### config.mk
export PLATFORM = asap7
export DESIGN_NAME = ic_test_sequencer
export DESIGN_NICKNAME = d
export VERILOG_FILES = /design/src/rtl/ic_tester_pkg.sv /design/src/rtl/round_timer.sv /design/src/rtl/ic_test_sequencer.sv
export SDC_FILE = /design/constraint.sdc
export NUM_CORES = 1
export LEC_CHECK = 0
export BUFFER_PORTS_ARGS = -buffer_cell BUFx2_ASAP7_75t_R
export CORE_ASPECT_RATIO = 1.1
export CORE_MARGIN = 2
export CORE_UTILIZATION = 50
export CORNER = BC
export DETAILED_ROUTE_END_ITERATION = 16
export GPL_TIMING_DRIVEN = 0
export PLACE_DENSITY_LB_ADDON = 0.1
export SETUP_SLACK_MARGIN = 40.0
export SLEW_MARGIN = 30
export SYNTH_ARGS = -nofsm -noshare
export SYNTH_HDL_FRONTEND = slang
export SYNTH_SLANG_ARGS = --single-unit
export TNS_END_PERCENT = 30
### constraint.sdc
# times in ps, capacitances in fF
create_clock -name clk -period 280 [get_ports clk]
set_input_delay 42 -clock clk [delete_from_list [all_inputs] [get_ports clk]]
set_output_delay 42 -clock clk [all_outputs]
set_load 0.5 [all_outputs]
### src/rtl/ic_tester_pkg.sv
// Shared constants for the quad-gate IC tester: gate-type codes, sequencer state encoding
// and default timing.
package ic_tester_pkg;

    localparam logic [2:0] GT_AND     = 3'd0;
    localparam logic [2:0] GT_OR      = 3'd1;
    localparam logic [2:0] GT_NAND    = 3'd2;
    localparam logic [2:0] GT_NOR     = 3'd3;
    localparam logic [2:0] GT_XOR     = 3'd4;
    localparam logic [2:0] GT_XNOR    = 3'd5;
    localparam logic [2:0] GT_UNKNOWN = 3'b111;

    localparam logic [2:0] ST_IDLE   = 3'd0;
    localparam logic [2:0] ST_RUN    = 3'd1;
    localparam logic [2:0] ST_SAMPLE = 3'd2;
    localparam logic [2:0] ST_NEXT   = 3'd3;
    localparam logic [2:0] ST_DONE   = 3'd4;

    localparam int unsigned DEFAULT_STEP_CYCLES = 50000000;

    function automatic logic type_legal(input logic [2:0] t);
        return t <= GT_XNOR;
    endfunction

endpackage

### src/rtl/round_timer.sv
// Counts one full 4-pattern round of the checker, 0 .. 4*(STEP_CYCLES+1)-1, and pulses
// o_wrap on the last count.
module round_timer #(
    parameter int unsigned STEP_CYCLES = 3
) (
    input  logic clk,
    input  logic rst_n,
    input  logic i_clear,
    input  logic i_enable,
    output logic o_wrap
);

    localparam int unsigned ROUND_LEN = 4 * (STEP_CYCLES + 1);
    localparam int unsigned CW        = (ROUND_LEN > 1) ? $clog2(ROUND_LEN) : 1;
    localparam logic [CW-1:0] LAST    = CW'(ROUND_LEN - 1);

    logic [CW-1:0] r_cnt;
    logic          w_at_last;

    assign w_at_last = (r_cnt == LAST);
    assign o_wrap    = i_enable && !i_clear && w_at_last;

    always_ff @(posedge clk or negedge rst_n) begin
        if (!rst_n) begin
            r_cnt <= '0;
        end else if (i_clear) begin
            r_cnt <= '0;
        end else if (i_enable) begin
            r_cnt <= w_at_last ? '0 : r_cnt + 1'b1;
        end
    end

endmodule

### src/rtl/ic_test_sequencer.sv
// Sequencer for the two-input gate checker: runs VERIFY on one gate type or IDENTIFY across
// all types, then latches the per-gate verdict and identified type.
module ic_test_sequencer
    import ic_tester_pkg::*;
#(
    parameter int unsigned STEP_CYCLES   = DEFAULT_STEP_CYCLES,
    parameter int unsigned SETTLE_ROUNDS = 2,
    parameter int unsigned NUM_TYPES     = 6
) (
    input  logic       clk,
    input  logic       rst_n,
    input  logic       i_start,
    input  logic       i_abort,
    input  logic       i_mode,
    input  logic [2:0] i_type_sel,
    input  logic [3:0] i_chk_pass,
    input  logic [3:0] i_chk_fail,
    output logic       o_chk_enable,
    output logic [2:0] o_chk_gate_sel,
    output logic       o_busy,
    output logic       o_done,
    output logic       o_result_valid,
    output logic       o_result_pass,
    output logic [3:0] o_gate_ok,
    output logic [2:0] o_ident_code
);

    localparam int unsigned RW = $clog2(SETTLE_ROUNDS + 2);
    localparam logic [RW-1:0] LAST_ROUND = RW'(SETTLE_ROUNDS);

    logic [2:0]    r_state, w_state_d;
    logic          r_mode, w_mode_d;
    logic [2:0]    r_gate_sel, w_gate_sel_d;
    logic [3:0]    r_gate_ok, w_gate_ok_d;
    logic [2:0]    r_ident, w_ident_d;
    logic          r_valid, w_valid_d;
    logic          r_pass, w_pass_d;
    logic [RW-1:0] r_round;
    logic          w_wrap, w_cnt_clr, w_running;
    logic [3:0]    w_sample_ok;
    logic [2:0]    w_sel_inc;

    assign w_running   = (r_state == ST_RUN);
    assign w_cnt_clr   = !w_running || i_abort;
    assign w_sample_ok = i_chk_pass & ~i_chk_fail;
    assign w_sel_inc   = r_gate_sel + 3'd1;

    round_timer #(
        .STEP_CYCLES (STEP_CYCLES)
    ) u_round_timer (
        .clk      (clk),
        .rst_n    (rst_n),
        .i_clear  (w_cnt_clr),
        .i_enable (w_running),
        .o_wrap   (w_wrap)
    );

    always_comb begin
        w_state_d    = r_state;
        w_mode_d     = r_mode;
        w_gate_sel_d = r_gate_sel;
        w_gate_ok_d  = r_gate_ok;
        w_ident_d    = r_ident;
        w_valid_d    = r_valid;
        w_pass_d     = r_pass;
        case (r_state)
            ST_IDLE: begin
                if (i_start && !i_abort) begin
                    w_mode_d     = i_mode;
                    w_valid_d    = 1'b0;
                    w_ident_d    = GT_UNKNOWN;
                    w_gate_sel_d = i_mode ? GT_AND : i_type_sel;
                    if (!i_mode && !type_legal(i_type_sel)) begin
                        w_gate_ok_d = 4'h0;
                        w_state_d   = ST_DONE;
                    end else begin
                        w_state_d = ST_RUN;
                    end
                end
            end
            ST_RUN: begin
                if (i_abort) w_state_d = ST_IDLE;
                else if (w_wrap && r_round == LAST_ROUND) w_state_d = ST_SAMPLE;
            end
            ST_SAMPLE: begin
                if (i_abort) begin
                    w_state_d = ST_IDLE;
                end else begin
                    w_gate_ok_d = w_sample_ok;
                    if (!r_mode) begin
                        w_state_d = ST_DONE;
                    end else if (w_sample_ok == 4'hF) begin
                        w_ident_d = r_gate_sel;
                        w_state_d = ST_DONE;
                    end else begin
                        w_state_d = ST_NEXT;
                    end
                end
            end
            ST_NEXT: begin
                if (i_abort) begin
                    w_state_d = ST_IDLE;
                end else if (w_sel_inc == 3'(NUM_TYPES)) begin
                    w_gate_ok_d = 4'h0;
                    w_ident_d   = GT_UNKNOWN;
                    w_state_d   = ST_DONE;
                end else begin
                    // Select only moves here, while the checker is disabled.
                    w_gate_sel_d = w_sel_inc;
                    w_state_d    = ST_RUN;
                end
            end
            ST_DONE: w_state_d = ST_IDLE;
            default: w_state_d = ST_IDLE;
        endcase
        if (w_state_d == ST_DONE) begin
            w_valid_d = 1'b1;
            w_pass_d  = (w_gate_ok_d == 4'hF);
        end
    end

    always_ff @(posedge clk or negedge rst_n) begin
        if (!rst_n) begin
            r_state    <= ST_IDLE;
            r_mode     <= 1'b0;
            r_gate_sel <= 3'd0;
            r_gate_ok  <= 4'h0;
            r_ident    <= GT_UNKNOWN;
            r_valid    <= 1'b0;
            r_pass     <= 1'b0;
            r_round    <= '0;
        end else begin
            r_state    <= w_state_d;
            r_mode     <= w_mode_d;
            r_gate_sel <= w_gate_sel_d;
            r_gate_ok  <= w_gate_ok_d;
            r_ident    <= w_ident_d;
            r_valid    <= w_valid_d;
            r_pass     <= w_pass_d;
            if (w_cnt_clr)   r_round <= '0;
            else if (w_wrap) r_round <= r_round + 1'b1;
        end
    end

    assign o_chk_enable   = (r_state == ST_RUN) || (r_state == ST_SAMPLE);
    assign o_chk_gate_sel = r_gate_sel;
    assign o_busy         = (r_state == ST_RUN) || (r_state == ST_SAMPLE) || (r_state == ST_NEXT);
    assign o_done         = (r_state == ST_DONE);
    assign o_result_valid = r_valid;
    assign o_result_pass  = r_pass;
    assign o_gate_ok      = r_gate_ok;
    assign o_ident_code   = r_ident;

endmodule

==> flow_summary_export.csv <==
group,metric,value,unit
worst_setup_path,slowest_stage,"DFFASRHQNx1",
timing,setup_viol,0,
global_route,grt_pass1_vias,2519,
run_status,outcome,"finished, final reports clean",
place,post_dp_cell_area,42.4,um^2
timing,drv_slew,0,
layout,fillerInstances,411,
logic_synthesis,post-synth-top-area-cell,"DFFASRHQNx1",
flow_run,cap_violations,0,
logic_synthesis,ys_seq_elements,46,
logic_synthesis,ys_async_sr_fraction,100,%
logic_synthesis,synth_cells,252,
clock_tree,cts_made_buffers,5,
clock_tree,clkLatencyLatePin,41,ps
drt,wl_m3,380,um
logic_synthesis,syn_avg_cell_area,0.144,um^2
timing,clock_skew,4.02,ps
clock_tree,root_buffer,"BUFx2",
drt,avgRoutedWirePerCell,1.70,um
global_route,grt_start_max_net_pins,47,
drt,m4WireLength,67,um
timing,grt_setup_unrepaired,"yes",
place,gp_congestion,0.576,
timing,worst_slew_pin_slew,167,ps
logic_synthesis,yosys-top-cells-count,"46 x DFFASRHQNx1, 33 x AND3x1, 30 x INVx1",
floorplanning,core,69.5,um^2
drt,ant_nets,0,
timing,setup_ws,38.6,ps
drt,drc,0,
layout,syn_to_final_growth,23.0,%
worst_setup_path,cp.required,308,ps
worst_setup_path,crit_type,"flop to flop",
logic_synthesis,synthDistinctLibCells,33,
place,dp_hpwl,518,um
drt,wl,704,um
timing,hold_viol,0,
logic_synthesis,yosys-top-cells-area,"DFFASRHQNx1 48%, AND3x1 7.9%, NAND2x1 5.3%",
clock_tree,clockBufferDepth,2,
drt,first_iter_violations,98,
drt,vias_per_cell,6.33,
logic_synthesis,yosysSeqAreaShare,48.0,%
worst_setup_path,cp_slowest_stage_delay,52,ps
worst_setup_path,endpoint_kind,"flop",
floorplanning,dieArea,157,um^2
logic_synthesis,synth.most_common_cell,"DFFASRHQNx1",
clock_tree,cts.hold.buffers_added,0,
worst_setup_path,start_kind,"flop",
place,post-place-ws,21.7,ps
floorplanning,initial_core_util,52.3,%
layout,final_nets,366,
timing,slew_headroom,47.9,%
logic_synthesis,yosys_warnings,1,
logic_synthesis,yosys_most_used_dff,"DFFASRHQNx1",
layout,stdcell_count,415,
worst_setup_path,critPathMostFrequentCell,"OR4x1",
drt,wl_m2,242,um
layout,diodes,0,
pwr,power_leakage,22.3,nW
layout,final_area,44.7,um^2
drt,first_pass_iters,4,
global_route,grt_overflow,0,
timing,period_needed,241,ps
clock_tree,cts.sinks,46,
floorplanning,fp.dieH,12.9,um
drt,dr_total_vias,2628,
floorplanning,rows,32,
hold_path,min_path_type,"primary input to flop",
timing,period_share,86.2,%
logic_synthesis,netlist_area,36.3,um^2
clock_tree,cts_tree,"done",
place,place_inst,391,
timing,tns,0,ps
pwr,power.density,8460,mW/mm^2
global_route,track_usage,5.64,%
worst_setup_path,cp_max_fo,4,
worst_setup_path,worstPathArrival,269,ps
clock_tree,path_clk_slew,31,ps
global_route,grt_pass1_wl,1.17,mm
floorplanning,die_w,12.1,um
logic_synthesis,yosys.area.top_type_share,48.0,%
layout,drive_gt1_share,26.8,%
floorplanning,ioPinCount,31,
place,numPortBuffers,30,
worst_setup_path,crit_path_cell_trace,"OR4x1, OR5x1, OR4x1, OR3x1, XOR2x2, AND2x2",
pwr,ir_drop,0.00297,V
timing,fmax,4.14,GHz
clock_tree,htree_levels,2,
layout,fin_util,64.3,%
## stage by stage
step	total power, mW	hold slack (ps)
final	0.378	11.7
after floorplan	0.210	16.2
after global routing	0.392	7.71
after detailed placement	0.233	38.3
after global placement	0.233	38.2
after CTS	0.379	11.0
## where the power goes
part,total [mW],internal (mW),leakage [nW],switching (mW)
Sequential,0.164,0.156,4.74,0.00776
Clock,0.148,0.0691,0.641,0.0790
Combinational,0.0666,0.0272,16.9,0.0394
Total,0.378,0.252,22.3,0.126
## timing repair
| item | CTS | global route |
|---|---|---|
| setup endpoints to repair | 10 | 10 |
| pin swaps | 2 | 1 |
| setup buffers | 16 | 0 |
| gates resized for setup | 2 | 1 |
## sequential cells by signal, indices dropped and copies added (netlist names)
signal	cells
r_mode	1
o_chk_gate_sel	3
o_result_valid	1
o_ident_code	3
o_result_pass	1
r_round	2
o_gate_ok	4
u_round_timer.r_cnt	28
r_state	3
## layout by cell type (no fill, tap or decap), drive strengths merged, types with 4 or more instances in the layout
| master | count |
|---|---|
| TIEHI | 46 |
| OAI21 | 12 |
| OR2 | 6 |
| OR5 | 5 |
| AO21 | 11 |
| AND3 | 34 |
| AOI21 | 5 |
| INV | 30 |
| OR3 | 19 |
| XOR2 | 5 |
| BUF | 63 |
| NAND2 | 22 |
| AND2 | 10 |
| DFFASRHQN | 46 |
| AND4 | 4 |
| OR4 | 11 |
| XNOR2 | 4 |
## logic make-up after synthesis
group | count (synthesis) | synth area share (%)
and+or+nand+nor | 119 | 30.4
DFF | 46 | 48.0
buffers and inverters | 39 | 5.46
AOI/OAI and AO/OA | 38 | 12.1
xor gates and xnor gates | 9 | 4.01
other | 1 | 0.120
## worst max-delay path, delay by kind of cell, from the launching register on
kind,cells,cell delay (ps)
and+or+nand+nor,5,150
xor gates and xnor gates,1,25
DFF,1,52
## final timing paths
kind / startpoint / cells after the start / end / slack [ps]
worst max-delay path: u_round_timer.r_cnt[13] / 6 / u_round_timer.r_cnt[26] / 39
worst min-delay path: i_mode / 2 / r_mode / 12
worst max register to register: u_round_timer.r_cnt[13] / 6 / u_round_timer.r_cnt[26] / 39
worst min register to register: o_result_valid / 1 / o_result_valid / 39
max in group asynchronous: rst_n / 1 / o_ident_code[1] / 182
min in group asynchronous: rst_n / 1 / u_round_timer.r_cnt[17] / 21
## area by class of cell
| class | count | area (um^2) | share of cell area, % |
|---|---|---|---|
| Buffer | 9 | 0.700 | 1.57 |
| Clock buffer | 8 | 0.846 | 1.89 |
| Inverter | 30 | 1.31 | 2.94 |
| Multi-Input combinational cell | 166 | 16.9 | 37.9 |
| Sequential cell | 46 | 17.4 | 39.0 |
| Tap cell | 64 | 1.87 | 4.17 |
| Tie cell | 46 | 2.01 | 4.50 |
| Timing Repair Buffer | 46 | 3.59 | 8.02 |
## per-layer routing
layer | GRT usage [%] | share of wire, % | vias up
M7 | 0 | 0 | -
M6 | 0 | 0 | 0
M5 | 1.23 | 2.0 | 0
M4 | 2.75 | 9.5 | 22
M3 | 12.2 | 54 | 139
M2 | 11.2 | 34 | 1445
M1 | - | - | 1022
No activity file was read; power rests on OpenSTA's default activity.
